### src/rtl/spi_master_pkg.sv
// Shared FSM encodings, SPI mode constants and width helpers for the SPI master.
package spi_master_pkg;

    // FSM state encodings
    localparam logic [2:0] ST_IDLE  = 3'd0;
    localparam logic [2:0] ST_SETUP = 3'd1;
    localparam logic [2:0] ST_SHIFT = 3'd2;
    localparam logic [2:0] ST_HOLD  = 3'd3;
    localparam logic [2:0] ST_DONE  = 3'd4;

    // SPI modes encoded as {CPOL, CPHA}
    localparam logic [1:0] SPI_MODE0 = 2'b00;
    localparam logic [1:0] SPI_MODE1 = 2'b01;
    localparam logic [1:0] SPI_MODE2 = 2'b10;
    localparam logic [1:0] SPI_MODE3 = 2'b11;

    // Width of the chip-select index
    function automatic int unsigned cs_width(input int unsigned num_cs);
        return (num_cs > 1) ? $clog2(num_cs) : 1;
    endfunction

    // Width of the bits-remaining counter (must hold DATA_W itself)
    function automatic int unsigned cnt_width(input int unsigned data_w);
        return $clog2(data_w + 1);
    endfunction

    // Modes 0 and 2 sample on the leading SCLK edge, modes 1 and 3 on the trailing edge
    function automatic bit sample_on_lead(input logic [1:0] mode);
        case (mode)
            SPI_MODE0, SPI_MODE2: return 1'b1;
            SPI_MODE1, SPI_MODE3: return 1'b0;
            default:              return 1'b0;
        endcase
    endfunction

endpackage

### src/rtl/spi_master_if.sv
// Controller-side handshake bundle: start/busy/done plus the data words and CS index.
interface spi_master_if #(
    parameter int unsigned DATA_W = 16,
    parameter int unsigned NUM_CS = 1
);
    import spi_master_pkg::*;

    localparam int unsigned CS_W  = cs_width(NUM_CS);
    localparam int unsigned CNT_W = cnt_width(DATA_W);

    logic              start;
    logic [DATA_W-1:0] tx_data;
    logic [CS_W-1:0]   cs_sel;
    logic              busy;
    logic              done;
    logic [DATA_W-1:0] rx_data;
    logic [CNT_W-1:0]  counter;

    // Local controller side
    modport master (
        output start, tx_data, cs_sel,
        input  busy, done, rx_data, counter
    );

    // SPI master side
    modport slave (
        input  start, tx_data, cs_sel,
        output busy, done, rx_data, counter
    );

endinterface

### src/rtl/spi_master_clk_gen.sv
// SCLK divider: toggles sclk every CLK_DIV enabled cycles and flags the edge about to happen.
module spi_master_clk_gen #(
    parameter int unsigned CLK_DIV = 2,
    parameter bit          CPOL    = 1'b0
) (
    input  logic clk,
    input  logic reset,
    input  logic clear,
    input  logic en,
    output logic sclk,
    output logic lead_edge,
    output logic trail_edge
);

    localparam int unsigned DIV_W = (CLK_DIV > 1) ? $clog2(CLK_DIV) : 1;

    logic [DIV_W-1:0] div_q, div_d;
    logic             sclk_q, sclk_d;
    logic             tick;

    // Strobes mark the clk edge at which sclk_q changes level
    assign tick       = en && (div_q == DIV_W'(CLK_DIV - 1));
    assign lead_edge  = tick && (sclk_q == CPOL);
    assign trail_edge = tick && (sclk_q != CPOL);
    assign sclk       = sclk_q;

    // Divider phase and SCLK level
    always_comb begin
        div_d  = div_q;
        sclk_d = sclk_q;
        if (clear) begin
            div_d  = '0;
            sclk_d = CPOL;
        end else if (en) begin
            if (tick) begin
                div_d  = '0;
                sclk_d = ~sclk_q;
            end else begin
                div_d = div_q + 1'b1;
            end
        end
    end

    // State registers
    always_ff @(posedge clk) begin
        if (reset) begin
            div_q  <= '0;
            sclk_q <= CPOL;
        end else begin
            div_q  <= div_d;
            sclk_q <= sclk_d;
        end
    end

endmodule

### src/rtl/spi_master.sv
// Full-duplex SPI master: frame FSM, tx/rx shift registers, bit counter and CS decode.
module spi_master
    import spi_master_pkg::*;
#(
    parameter int unsigned DATA_W    = 16,
    parameter int unsigned CLK_DIV   = 2,
    parameter bit          CPOL      = 1'b0,
    parameter bit          CPHA      = 1'b0,
    parameter bit          MSB_FIRST = 1'b1,
    parameter int unsigned NUM_CS    = 1
) (
    input  logic              clk,
    input  logic              reset,
    spi_master_if.slave       ctrl,
    input  logic              spi_miso,
    output logic [NUM_CS-1:0] spi_cs_L,
    output logic              spi_sclk,
    output logic              spi_data
);

    localparam int unsigned CS_W        = cs_width(NUM_CS);
    localparam int unsigned CNT_W       = cnt_width(DATA_W);
    localparam int unsigned TMR_W       = (CLK_DIV > 1) ? $clog2(CLK_DIV) : 1;
    localparam bit          SAMPLE_LEAD = sample_on_lead({CPOL, CPHA});

    logic [2:0]        state_q, state_d;
    logic [TMR_W-1:0]  tmr_q, tmr_d;
    logic [DATA_W-1:0] tx_q, tx_d;
    logic [DATA_W-1:0] rx_sh_q, rx_sh_d;
    logic [DATA_W-1:0] rx_data_q, rx_data_d;
    logic [CNT_W-1:0]  cnt_q, cnt_d;
    logic [CS_W-1:0]   cs_sel_q, cs_sel_d;
    logic [NUM_CS-1:0] cs_l_q, cs_l_d;
    logic              mosi_q, mosi_d;
    logic              busy_q, busy_d;
    logic              done_q, done_d;

    logic accept, lead_edge, trail_edge, sample_edge, shift_edge;

    function automatic logic head_bit(input logic [DATA_W-1:0] w);
        return MSB_FIRST ? w[DATA_W-1] : w[0];
    endfunction

    function automatic logic [DATA_W-1:0] shift_word(input logic [DATA_W-1:0] w);
        return MSB_FIRST ? {w[DATA_W-2:0], 1'b0} : {1'b0, w[DATA_W-1:1]};
    endfunction

    assign accept      = (state_q == ST_IDLE) && ctrl.start;
    assign sample_edge = SAMPLE_LEAD ? lead_edge : trail_edge;
    assign shift_edge  = SAMPLE_LEAD ? trail_edge : lead_edge;

    spi_master_clk_gen #(
        .CLK_DIV (CLK_DIV),
        .CPOL    (CPOL)
    ) u_clk_gen (
        .clk        (clk),
        .reset      (reset),
        .clear      (accept),
        .en         (state_q == ST_SHIFT),
        .sclk       (spi_sclk),
        .lead_edge  (lead_edge),
        .trail_edge (trail_edge)
    );

    // Frame sequencing and datapath next state
    always_comb begin
        state_d   = state_q;
        tmr_d     = tmr_q;
        tx_d      = tx_q;
        rx_sh_d   = rx_sh_q;
        rx_data_d = rx_data_q;
        cnt_d     = cnt_q;
        cs_sel_d  = cs_sel_q;
        mosi_d    = mosi_q;
        case (state_q)
            ST_IDLE: begin
                if (ctrl.start) begin
                    state_d  = ST_SETUP;
                    tmr_d    = '0;
                    cs_sel_d = ctrl.cs_sel;
                    cnt_d    = CNT_W'(DATA_W);
                    // CPHA=0 puts the first bit out before any SCLK edge
                    if (CPHA) begin
                        tx_d = ctrl.tx_data;
                    end else begin
                        tx_d   = shift_word(ctrl.tx_data);
                        mosi_d = head_bit(ctrl.tx_data);
                    end
                end
            end
            ST_SETUP: begin
                if (tmr_q == TMR_W'(CLK_DIV - 1)) begin
                    state_d = ST_SHIFT;
                    tmr_d   = '0;
                end else begin
                    tmr_d = tmr_q + 1'b1;
                end
            end
            ST_SHIFT: begin
                if (sample_edge) begin
                    rx_sh_d = MSB_FIRST ? {rx_sh_q[DATA_W-2:0], spi_miso}
                                        : {spi_miso, rx_sh_q[DATA_W-1:1]};
                    cnt_d   = cnt_q - 1'b1;
                end
                // Once every bit is sampled the trailing shift edge must not move MOSI
                if (shift_edge && (cnt_q != '0)) begin
                    mosi_d = head_bit(tx_q);
                    tx_d   = shift_word(tx_q);
                end
                if (trail_edge && (cnt_d == '0)) begin
                    state_d = ST_HOLD;
                    tmr_d   = '0;
                end
            end
            ST_HOLD: begin
                if (tmr_q == TMR_W'(CLK_DIV - 1)) begin
                    state_d   = ST_DONE;
                    rx_data_d = rx_sh_q;
                    cnt_d     = CNT_W'(DATA_W);
                end else begin
                    tmr_d = tmr_q + 1'b1;
                end
            end
            ST_DONE: state_d = ST_IDLE;
            default: state_d = ST_IDLE;
        endcase
    end

    // Registered status and chip-select outputs derived from the next state
    always_comb begin
        busy_d = (state_d != ST_IDLE);
        done_d = (state_d == ST_DONE);
        cs_l_d = '1;
        for (int i = 0; i < NUM_CS; i++) begin
            if (busy_d && (cs_sel_d == CS_W'(i))) cs_l_d[i] = 1'b0;
        end
    end

    // State registers
    always_ff @(posedge clk) begin
        if (reset) begin
            state_q   <= ST_IDLE;
            tmr_q     <= '0;
            tx_q      <= '0;
            rx_sh_q   <= '0;
            rx_data_q <= '0;
            cnt_q     <= CNT_W'(DATA_W);
            cs_sel_q  <= '0;
            cs_l_q    <= '1;
            mosi_q    <= 1'b0;
            busy_q    <= 1'b0;
            done_q    <= 1'b0;
        end else begin
            state_q   <= state_d;
            tmr_q     <= tmr_d;
            tx_q      <= tx_d;
            rx_sh_q   <= rx_sh_d;
            rx_data_q <= rx_data_d;
            cnt_q     <= cnt_d;
            cs_sel_q  <= cs_sel_d;
            cs_l_q    <= cs_l_d;
            mosi_q    <= mosi_d;
            busy_q    <= busy_d;
            done_q    <= done_d;
        end
    end

    assign ctrl.busy    = busy_q;
    assign ctrl.done    = done_q;
    assign ctrl.rx_data = rx_data_q;
    assign ctrl.counter = cnt_q;
    assign spi_cs_L     = cs_l_q;
    assign spi_data     = mosi_q;

endmodule
### src/flat_wrapper.sv
// flat-port wrapper written by rule: the top's interface ports become plain ports
module spi_master_flat import spi_master_pkg::*;
#(
    parameter int unsigned DATA_W    = 16,
    parameter int unsigned CLK_DIV   = 2,
    parameter bit          CPOL      = 1'b0,
    parameter bit          CPHA      = 1'b0,
    parameter bit          MSB_FIRST = 1'b1,
    parameter int unsigned NUM_CS    = 1
)
  (clk, reset, spi_miso, spi_cs_L, spi_sclk, spi_data, ctrl_start, ctrl_tx_data, ctrl_cs_sel, ctrl_busy, ctrl_done, ctrl_rx_data, ctrl_counter);
  spi_master_if #(.DATA_W(DATA_W), .NUM_CS(NUM_CS)) ctrl_i ();
  input  logic clk;
  input  logic reset;
  input  logic spi_miso;
  output logic [NUM_CS-1:0] spi_cs_L;
  output logic spi_sclk;
  output logic spi_data;
  input wire logic [$bits(ctrl_i.start)-1:0] ctrl_start;
  input wire logic [$bits(ctrl_i.tx_data)-1:0] ctrl_tx_data;
  input wire logic [$bits(ctrl_i.cs_sel)-1:0] ctrl_cs_sel;
  output wire logic [$bits(ctrl_i.busy)-1:0] ctrl_busy;
  output wire logic [$bits(ctrl_i.done)-1:0] ctrl_done;
  output wire logic [$bits(ctrl_i.rx_data)-1:0] ctrl_rx_data;
  output wire logic [$bits(ctrl_i.counter)-1:0] ctrl_counter;
  assign ctrl_i.start = ctrl_start;
  assign ctrl_i.tx_data = ctrl_tx_data;
  assign ctrl_i.cs_sel = ctrl_cs_sel;
  assign ctrl_busy = ctrl_i.busy;
  assign ctrl_done = ctrl_i.done;
  assign ctrl_rx_data = ctrl_i.rx_data;
  assign ctrl_counter = ctrl_i.counter;
  spi_master #(.DATA_W(DATA_W), .CLK_DIV(CLK_DIV), .CPOL(CPOL), .CPHA(CPHA), .MSB_FIRST(MSB_FIRST), .NUM_CS(NUM_CS)) u_core (.clk(clk), .reset(reset), .ctrl(ctrl_i), .spi_miso(spi_miso), .spi_cs_L(spi_cs_L), .spi_sclk(spi_sclk), .spi_data(spi_data));
endmodule
### config.mk
export PLATFORM = asap7
export DESIGN_NAME = spi_master_flat
export DESIGN_NICKNAME = d
export VERILOG_FILES = /design/src/rtl/spi_master_pkg.sv /design/src/rtl/spi_master_if.sv /design/src/rtl/spi_master_clk_gen.sv /design/src/rtl/spi_master.sv /design/src/flat_wrapper.sv
export SDC_FILE = /design/constraint.sdc
export NUM_CORES = 1
export LEC_CHECK = 0
export ABC_CLOCK_PERIOD_IN_PS = 600
export BUFFER_PORTS_ARGS = -buffer_cell BUFx2_ASAP7_75t_R
export CAP_MARGIN = 15
export CORE_ASPECT_RATIO = 0.9
export CORE_MARGIN = 1
export CORE_UTILIZATION = 60
export CORNER = TC
export DETAILED_ROUTE_END_ITERATION = 12
export HOLD_SLACK_MARGIN = 3.0
export PLACE_DENSITY = 0.95
export REMOVE_ABC_BUFFERS = 1
export SYNTH_ARGS = -nofsm -noshare
export SYNTH_HDL_FRONTEND = slang
export SYNTH_SLANG_ARGS = --single-unit
### constraint.sdc
# times in ps, capacitances in fF
create_clock -name clk -period 600 [get_ports clk]
set_input_delay 60 -clock clk [delete_from_list [all_inputs] [get_ports clk]]
set_output_delay 60 -clock clk [all_outputs]
set_load 3 [all_outputs]
==> out/qor.txt, run 1 <==
status: completed
DRT antenna net count: 0
VDD IR-drop max: 1717 uV
asr flop ratio synth: 0
Layout area overhead: 10.94%
commonest non-fill, non-tap cell in the layout: DFFHQNx1
number of diodes: 0
Die X: 11.02 microns
Initial DRC Count: 189
# setup viols final: 0
Placer Congestion: 0.5309
total grt overflow: 0
Max Fclk: 2507 MHz
I/O pin cnt: 47
nets: 388
DIE AREA: 111.5 sq um
cell mode on critical path: OA211x2
Required @ worst endpoint: 650 ps
setup ws final: 201.1 ps
synthesized instance count: 339
Netlist cell types: 34
WL/cell: 1.784 microns
DR vias/cell: 7.267
Post-CTS Setup Inserts: 0
pre-CTS setup slack: 213.8 ps
Via Count: 3125
Final min period: 398.9 ps
GRT Overall Usage: 0.08734
DRC violations left: 0
CTS Hold Buffers Added: 0
Post-CTS Resized: 0
endpoint type of the worst setup path: flip-flop
CTS tree: built
hold slack: 17.81 ps
final core occ: 0.6948
register area share after synthesis: 0.4113
global-route wire length before repair: 1.275 mm
worst hold path type: in -> reg
CP max FO: 43
Skew-Pair Late Insertion Delay: 64 ps
DRT Pass-1 Iters: 4
WS Path Type: reg -> reg
Die Ht: 10.12 microns
max incr delay on CP: 154 ps
CP Launch Type: flip-flop
Post-Syn Area: 43.96 sq um
pwr dens: 5705 nW/um^2
Syn. warnings: 1
Critical Path AT: 449 ps
worst path cell trace: AND2x4, OA211x2, AOI21x1, OA211x2
final count of hold timing violations: 0
CP top delay family: compound AO/OA/AOI/OAI gates
Yosys reg bits: 62
clk slew on worst S/H paths: 36 ps
Worst Max-Slew Pin Slew: 281.6 ps
Clock Path Buffers: 2
clock skew: 5.429 ps
Total Wirelength: 767 microns
crit share post-route: 0.6648
Initial Util: 0.6263
# rows: 29
Max Cap Viol: 0
unrepaired setup endpoints after global routing: false
CTS Buf Count: 9
Max stage delay cell, worst path: DFFHQNx1
Mean Syn Cell Area: 0.1297 sq um
clock sink count: 62
H-Tree Level Count: 3
most frequent cells in the layout: 62 x DFFHQNx1, 55 x BUFx2, 53 x INVx1
predominant post-synthesis flop cell: DFFHQNx1
vias in the first global route: 2948
Slew headroom: 0.1199
core area: 70.19 sq um
max-slew violation count: 0
root buffer cell: BUFx2
Detailed Place HPWL: 510 microns
I/O Buffers: 46
Pleak: 45.31 nW
largest net degree at the start of global routing: 44
TNS Setup: 0 ps
WP buf/inv: 0
share of cells above drive strength 1: 0.3710
==> cell usage after synthesis (all sizes together), types with 4 or more instances <==
| cell | n | area (sq um) |
|---|---|---|
| NAND2 | 38 | 3.324 |
| OA211 | 48 | 5.599 |
| AND4 | 18 | 1.837 |
| OA21 | 6 | 0.6124 |
| NOR2 | 6 | 0.5249 |
| BUF | 30 | 2.697 |
| AND2 | 9 | 0.8456 |
| OR3 | 4 | 0.3499 |
| AND3 | 7 | 0.6124 |
| AO221 | 15 | 2.187 |
| DFFHQN | 62 | 18.08 |
| AO21 | 18 | 1.575 |
| AND5 | 4 | 0.6415 |
| INV | 56 | 2.508 |
==> metal layers <==
layer / GRT usage / routed length, microns / vias up / share of wire
M6: 0 / 0 / 0 / 0
M5: 0.04566 / 44 / 0 / 0.057
M1: - / - / 1237 / -
M7: 0 / 0 / - / 0
M4: 0.02590 / 89 / 45 / 0.12
M3: 0.1679 / 356 / 226 / 0.46
M2: 0.1894 / 278 / 1617 / 0.36
==> worst register-to-register path, stage by stage (launching register included) <==
cell,delay (ps)
DFFHQNx1,154
AND2x4,65
OA211x2,56
AOI21x1,62
OA211x2,48
==> path summary, 6_finish.rpt <==
kind / startpoint / endpoint / slack, ps / depth (start not counted)
worst max-delay path: u_core.state_q[2]$_SDFF_PP0_ / u_core.tx_q[9]$_SDFFE_PP0P_ / 201 / 4
worst min-delay path: ctrl_tx_data[0] / u_core.tx_q[1]$_SDFFE_PP0P_ / 18 / 2
worst max register to register: u_core.state_q[2]$_SDFF_PP0_ / u_core.tx_q[9]$_SDFFE_PP0P_ / 201 / 4
worst min register to register: u_core.cs_sel_q$_SDFF_PP0_ / u_core.spi_cs_L$_SDFF_PP1_ / 67 / 2
==> registers in the layout, indices dropped and copies added, names as in the netlist <==
signal,cells
u_core.ctrl.counter,5
u_core.spi_cs_L,1
u_core.ctrl.busy,1
u_core.u_clk_gen.div_q,1
u_core.tx_q,15
u_core.rx_sh_q,16
u_core.state_q,3
u_core.ctrl.rx_data,16
u_core.u_clk_gen.sclk,1
u_core.tmr_q,1
u_core.spi_data,1
u_core.cs_sel_q,1
==> layout make-up <==
type	count	area (sq um)
Fill cell	330	21.42
Multi-Input combinational cell	191	20.67
Sequential cell	62	18.08
Timing Repair Buffer	47	3.441
Inverter	56	2.508
Clock buffer	13	2.085
Tap cell	58	1.691
Clock inverter	3	0.2916
==> per-stage QoR <==
stage / total power [mW] / std cells / cell area, sq um
global placement: 0.1620 / 414 / 46.39
CTS: 0.2778 / 430 / 48.77
finish: 0.2782 / 430 / 48.77
floorplan: 0.1562 / 309 / 41.26
detailed placement: 0.1624 / 414 / 46.39
global route: 0.2838 / 430 / 48.77
==> cell families (layout without fill, tap and decap cells) <==
group                     count (synthesis)  after routing  synth area share
DFF                                      62             62            0.4113
buffers and inverters                    86            119            0.1184
AOI/OAI and AO/OA                        96             96            0.2580
xor gates and xnor gates                  3              3           0.01095
and+or+nand+nor                          92             92            0.2013
==> power breakdown <==
part	internal [mW]	switching, mW
registers	0.127	0.00366
logic	0.0140	0.0128
clock network	0.0703	0.0506
total	0.211	0.0670
Note: power is estimated with default switching activity, not from simulation.
==> run 2, diff against run 1 <==
--- a/config.mk
+++ b/config.mk
@@ -5,16 +5,17 @@
 export SDC_FILE = /design/constraint.sdc
 export NUM_CORES = 1
 export LEC_CHECK = 0
-export ABC_CLOCK_PERIOD_IN_PS = 600
+export ABC_AREA = 1
+export ABC_CLOCK_PERIOD_IN_PS = 355
 export BUFFER_PORTS_ARGS = -buffer_cell BUFx2_ASAP7_75t_R
 export CAP_MARGIN = 15
 export CORE_ASPECT_RATIO = 0.9
 export CORE_MARGIN = 1
-export CORE_UTILIZATION = 60
+export CORE_UTILIZATION = 52
 export CORNER = TC
 export DETAILED_ROUTE_END_ITERATION = 12
 export HOLD_SLACK_MARGIN = 3.0
-export PLACE_DENSITY = 0.95
+export PLACE_DENSITY = 0.89
 export REMOVE_ABC_BUFFERS = 1
 export SYNTH_ARGS = -nofsm -noshare
 export SYNTH_HDL_FRONTEND = slang
==> constraint.sdc (replaced) <==
# times in ps, capacitances in fF
create_clock -name clk -period 355 [get_ports clk]
set_input_delay 35.5 -clock clk [delete_from_list [all_inputs] [get_ports clk]]
set_output_delay 35.5 -clock clk [all_outputs]
set_load 3 [all_outputs]
==> out/qor.txt, run 2 <==
Post-Syn Area: 43.64 sq um (-0.73%)
count leader, synth: DFFHQNx1
max-slew violation count: 0 (unchanged)
Finished Cell Area: 49.59 sq um (+1.7%)
asr flop ratio synth: 0 (unchanged)
DRC violations left: 0 (unchanged)
register area share after synthesis: 0.4143 (+0.003023)
worst hold path type: in -> reg
clock skew: 6.359 ps (+0.9296 ps)
WL M3: 298 microns (-16%)
Yosys reg bits: 62 (unchanged)
Required @ worst endpoint: 414 ps (-236 ps)
Synth area leader: DFFHQNx1
share of cells above drive strength 1: 0.4404 (+0.06945)
dpl cell area: 47.20 sq um (+1.7%)
Worst Max-Slew Pin Slew: 163.4 ps (-118.3 ps)
final count of hold timing violations: 0 (unchanged)
endpoint type of the worst setup path: flip-flop
Netlist cell types: 29 (-15%)
largest net degree at the start of global routing: 37 (-16%)
final core occ: 0.6163 (-0.07850)
CP max FO: 21 (-51%)
Critical Path AT: 369 ps (-80 ps)
gr busiest metal: M2
CP Launch Type: flip-flop
core area: 80.45 sq um (+15%)
Initial DRC Count: 76 (-60%)
GR Util M2: 0.1506 (-0.03873)
Die X: 11.66 microns (+5.8%)
Pleak: 46.70 nW (+3.1%)
Initial Util: 0.5424 (-0.08389)
WS Path Type: reg -> reg
CTS Buf Count: 9 (unchanged)
I/O Buffers: 46 (unchanged)
M3 usage: 0.1273 (-0.04057)
Via Count: 2768 (-11%)
Syn. warnings: 1 (unchanged)
VDD IR-drop max: 2906 uV (+69%)
Placer Congestion: 0.4986 (-6.1%)
TNS Setup: 0 ps (unchanged)
Filler cells: 424 (+28%)
total grt overflow: 0 (unchanged)
vias in the first global route: 2678 (-9.2%)
DIE AREA: 124.6 sq um (+12%)
Slew headroom: 0.4895 (+0.3696)
Max Fclk: 3225 MHz (+29%)
Final Non-Filler Cells: 448 (+4.2%)
number of diodes: 0 (unchanged)
hold slack: 12.45 ps (-5.365 ps)
Yosys top cell area share: 0.4143 (+0.003023)
routed wl M4: 42 microns (-53%)
DRT antenna net count: 0 (unchanged)
Max Cap Viol: 0 (unchanged)
GRT Overall Usage: 0.06769 (-0.01965)
unrepaired setup endpoints after global routing: false
DR vias/cell: 6.179 (-15%)
Detailed Place HPWL: 459 microns (-10%)
Placed Cells: 428 (+3.4%)
global-route wire length before repair: 1.102 mm (-14%)
pwr dens: 9459 nW/um^2 (+66%)
Die Ht: 10.69 microns (+5.6%)
Mean Syn Cell Area: 0.1299 sq um (+0.16%)
most frequent cells in the layout: 62 x DFFHQNx1, 60 x BUFx2, 49 x INVx1
Skew-Pair Late Insertion Delay: 62 ps (-2 ps)
Clock Path Buffers: 2 (unchanged)
nets: 402 (+3.6%)
Post-CTS Setup Inserts: 0 (unchanged)
I/O pin cnt: 47 (unchanged)
status: completed
WL/cell: 1.440 microns (-19%)
clk slew on worst S/H paths: 32 ps (-4 ps)
predominant post-synthesis flop cell: DFFHQNx1
CTS tree: built
FF+latch area: 18.08 sq um (unchanged)
DRT Pass-1 Iters: 2 (-2)
hold path depth: 3 (+1)
M4 Use GR: 0.01932 (-0.006576)
M2 Wirelength: 268 microns (-3.6%)
crit share post-route: 0.8735 (+0.2087)
commonest cells in the netlist: 62 x DFFHQNx1, 50 x INVx1, 35 x OA21x2, 23 x NAND2x1, 22 x NOR2x1
clock sink count: 62 (unchanged)
Total Wirelength: 645 microns (-16%)
Layout area overhead: 13.63%
root buffer cell: BUFx2
# setup viols final: 0 (unchanged)
Final min period: 310.1 ps (-88.81 ps)
H-Tree Level Count: 3 (unchanged)
synthesized instance count: 336 (-0.88%)
Reg2Reg Setup Slack: 45 ps (-156 ps)
Multi-input gate area: 21.21 sq um (+2.6%)
largest cells by area after synthesis: DFFHQNx1 41%, OA21x2 8.2%, NOR2x2 6.0%
# rows: 31 (+6.9%)
commonest non-fill, non-tap cell in the layout: DFFHQNx1
reg2reg path depth: 5 (+1)
==> run 2: final timing paths <==
| path | start | to |
|---|---|---|
| setup / recovery | u_core.state_q[2]$_SDFF_PP0_ | u_core.rx_sh_q[14]$_SDFFE_PP0P_ |
| hold / removal | ctrl_cs_sel | u_core.cs_sel_q$_SDFF_PP0_ |
| setup reg to reg | u_core.state_q[2]$_SDFF_PP0_ | u_core.rx_sh_q[14]$_SDFFE_PP0P_ |
| hold reg to reg | u_core.ctrl.counter[4]$_SDFFE_PP1P_ | u_core.ctrl.counter[4]$_SDFFE_PP1P_ |
==> run 2: cell families after synthesis <==
group	after synthesis	share of synthesized area
flip-flops	62	0.4143
buffers and inverters	73	0.09957
AND/OR/NAND/NOR	100	0.2406
XOR/XNOR	1	0.003675
AO/OA/AOI/OAI	100	0.2419
==> run 2: per-stage QoR <==
stage	setup WS, ps	power, mW
floorplan	38.00	0.2862
global placement	55.14	0.2947
detailed placement	51.84	0.2956
CTS	47.95	0.4699
global route	32.77	0.4802
finish	44.91	0.4690
==> run 2: cell type report <==
cell class / instances / area share
Multi-Input combinational cell: 201 / 0.4278
Sequential cell: 62 / 0.3646
Timing Repair Buffer: 53 / 0.07880
Inverter: 54 / 0.04999
Clock buffer: 14 / 0.03881
Tap cell: 62 / 0.03646
Clock inverter: 2 / 0.003528
==> run 2: critical path: stages, from the launching register on <==
cell      delay (ps)
DFFHQNx1          73
NAND2x2           22
NOR2x2            29
AND3x2            68
INVx1             68
OA21x2            43
==> run 2: what timing repair did <==
action,4_1_cts,5_1_grt
hold buffers,2,2
endpoints found under the hold margin,6,2
resized for setup,0,0
==> run 2: per-layer routing <==
layer / vias to the layer above / part of all wire
M6: 0 / 0
M7: - / 0
M4: 34 / 0.065
M2: 1454 / 0.42
M1: 1160 / -
M3: 120 / 0.46
M5: 0 / 0.054
==> run 2: power breakdown <==
group | total, mW | leakage, nW | internal, mW | switching [mW]
clock network | 0.182 | 2.76 | 0.103 | 0.0787
registers | 0.222 | 13.7 | 0.216 | 0.00549
logic | 0.0653 | 30.2 | 0.0295 | 0.0357
total | 0.469 | 46.7 | 0.349 | 0.120
==> run 3, diff against run 2 <==
--- a/config.mk
+++ b/config.mk
@@ -11,11 +11,13 @@
 export CAP_MARGIN = 15
 export CORE_ASPECT_RATIO = 0.9
 export CORE_MARGIN = 1
-export CORE_UTILIZATION = 52
+export CORE_UTILIZATION = 54
 export CORNER = TC
+export CTS_BUF_LIST = BUFx4_ASAP7_75t_R
+export CTS_CLUSTER_DIAMETER = 5
 export DETAILED_ROUTE_END_ITERATION = 12
 export HOLD_SLACK_MARGIN = 3.0
-export PLACE_DENSITY = 0.89
+export PLACE_DENSITY = 0.91
 export REMOVE_ABC_BUFFERS = 1
 export SYNTH_ARGS = -nofsm -noshare
 export SYNTH_HDL_FRONTEND = slang
==> out/qor.txt, run 3 (synthesis gave the netlist of run 2 again) <==
status: completed
Final min period: 312.4 ps (+2.277 ps)
WL M3: 295 microns (-1.0%)
Worst Max-Slew Pin Slew: 158.9 ps (-4.414 ps)
VDD IR-drop max: 2230 uV (-23%)
unrepaired setup endpoints after global routing: false
most frequent cells in the layout: 62 x DFFHQNx1, 49 x INVx1, 48 x BUFx2
CP max FO: 21 (unchanged)
DRC violations left: 0 (unchanged)
Layout area overhead: 11.69%
pwr dens: 8589 nW/um^2 (-9.2%)
# setup viols final: 0 (unchanged)
Final Non-Filler Cells: 445 (-0.67%)
DRT antenna net count: 0 (unchanged)
Placer Congestion: 0.5033 (+0.94%)
WL/cell: 1.427 microns (-0.89%)
worst hold path type: in -> reg
Max Cap Viol: 0 (unchanged)
M2 Wirelength: 257 microns (-4.1%)
# rows: 31 (unchanged)
I/O Buffers: 46 (unchanged)
DRT Pass-1 Iters: 2 (unchanged)
clock sink count: 62 (unchanged)
Slew headroom: 0.5033 (+0.01379)
Total Wirelength: 635 microns (-1.6%)
final count of hold timing violations: 0 (unchanged)
Detailed Place HPWL: 457.1 microns (-0.41%)
global-route wire length before repair: 1.094 mm (-0.73%)
Pleak: 45.41 nW (-2.8%)
Max Fclk: 3201 MHz (-0.73%)
GRT Overall Usage: 0.06855 (+0.0008599)
TNS Setup: 0 ps (unchanged)
vias in the first global route: 2631 (-1.8%)
Initial DRC Count: 119 (+57%)
Skew-Pair Late Insertion Delay: 61 ps (about the same)
endpoint type of the worst setup path: flip-flop
Critical Path AT: 369 ps (about the same)
pre-CTS setup slack: 50.08 ps (-1.765 ps)
DIE AREA: 120.8 sq um (-3.0%)
Die X: 11.48 microns (-1.6%)
number of diodes: 0 (unchanged)
CTS Buf Count: 9 (unchanged)
Initial Util: 0.5549 (+0.01246)
Filler cells: 388 (-8.5%)
min-delay src: ctrl_tx_data[0]
share of cells above drive strength 1: 0.4360 (-0.004383)
Die Ht: 10.53 microns (-1.5%)
Required @ worst endpoint: 411 ps (-3 ps)
largest net degree at the start of global routing: 37 (unchanged)
CTS tree: built
commonest non-fill, non-tap cell in the layout: DFFHQNx1
Reg2Reg Setup Slack: 43 ps (-2 ps)
H-Tree Level Count: 3 (unchanged)
Multi-input gate area: 21.21 sq um (unchanged)
reg2reg path depth: 5 (unchanged)
routed wl M4: 46 microns (+9.5%)
core area: 78.64 sq um (-2.2%)
total grt overflow: 0 (unchanged)
WS Path Type: reg -> reg
clk slew on worst S/H paths: 21 ps (-11 ps)
setup ws final: 42.63 ps (-2.277 ps)
Clock Path Buffers: 2 (unchanged)
Placed Cells: 428 (unchanged)
root buffer cell: BUFx4
R2R Path End: u_core.rx_sh_q[7]$_SDFFE_PP0P_
hold path depth: 4 (+1)
CP Launch Type: flip-flop
DR vias/cell: 6.236 (+0.93%)
clock skew: 3.987 ps (-2.372 ps)
worst r2r src: u_core.state_q[2]$_SDFF_PP0_
Min-Delay Endpoint: u_core.tx_q[1]$_SDFFE_PP0P_
FF+latch area: 18.08 sq um (unchanged)
nets: 400 (-0.50%)
crit share post-route: 0.8799 (+0.006414)
max-slew violation count: 0 (unchanged)
Via Count: 2775 (+0.25%)
I/O pin cnt: 47 (unchanged)
==> run 3: cell types whose count changed in the layout (fill, tap and decap cells not counted), sizes merged <==
cell  before  now
INV       56   60
BUF       67   60
==> run 3: area by class of cell <==
class | instances | share of cell area
Multi-Input combinational cell | 201 | 0.4352
Sequential cell | 62 | 0.3709
Timing Repair Buffer | 51 | 0.07718
Inverter | 54 | 0.05085
Tap cell | 62 | 0.03709
Clock buffer | 9 | 0.01885
Clock inverter | 6 | 0.009871
==> run 3: worst max-delay path by stage <==
stage	end	depth (start not counted)	from
after floorplan	u_core.tx_q[10]$_SDFFE_PP0P_	6	u_core.state_q[1]$_SDFF_PP0_
after global placement	u_core.tx_q[9]$_SDFFE_PP0P_	7	u_core.state_q[2]$_SDFF_PP0_
after detailed placement	u_core.tx_q[10]$_SDFFE_PP0P_	7	u_core.state_q[2]$_SDFF_PP0_
after CTS	u_core.rx_sh_q[5]$_SDFFE_PP0P_	5	u_core.state_q[2]$_SDFF_PP0_
after global routing	u_core.rx_sh_q[7]$_SDFFE_PP0P_	5	u_core.state_q[2]$_SDFF_PP0_
final	u_core.rx_sh_q[7]$_SDFFE_PP0P_	5	u_core.state_q[2]$_SDFF_PP0_
==> run 3: critical path, cell delays in order (launching register included) <==
cell	delay, ps
DFFHQNx1	70
NAND2x2	22
NOR2x2	29
AND3x2	69
INVx1	67
OA21x2	43
==> run 3: repair_timing <==
item,CTS,global route
setup buffers,0,0
hold endpoints to repair,2,0
hold buffers,2,0
gates resized for setup,0,0
==> run 3: per-stage QoR <==
| stage | cell area (sq um) | utilization | power [mW] | hold WS, ps |
|---|---|---|---|---|
| 3_3_place_gp | 47.20 | 0.6001 | 0.2945 | 56.72 |
| 6_report | 48.74 | 0.6198 | 0.4186 | 8.071 |
| 3_5_place_dp | 47.20 | 0.6001 | 0.2956 | 58.09 |
| 4_1_cts | 48.74 | 0.6198 | 0.4201 | 7.439 |
| 2_1_floorplan | 41.76 | - | 0.2862 | 30.21 |
| 5_1_grt | 48.74 | 0.6198 | 0.4302 | 7.157 |
==> run 3: routing by layer <==
layer / track usage / up-vias / part of all wire
M5: 0.03449 / 0 / 0.057
M7: 0 / - / 0
M3: 0.1278 / 129 / 0.46
M4: 0.02657 / 33 / 0.072
M6: 0 / 0 / 0
M1: - / 1155 / -
M2: 0.1485 / 1458 / 0.40
==> run 3: where the power goes <==
| group | switching (mW) | internal (mW) |
|---|---|---|
| sequential | 0.00546 | 0.217 |
| combinational | 0.0358 | 0.0293 |
| clock | 0.0784 | 0.0529 |
| total | 0.120 | 0.299 |
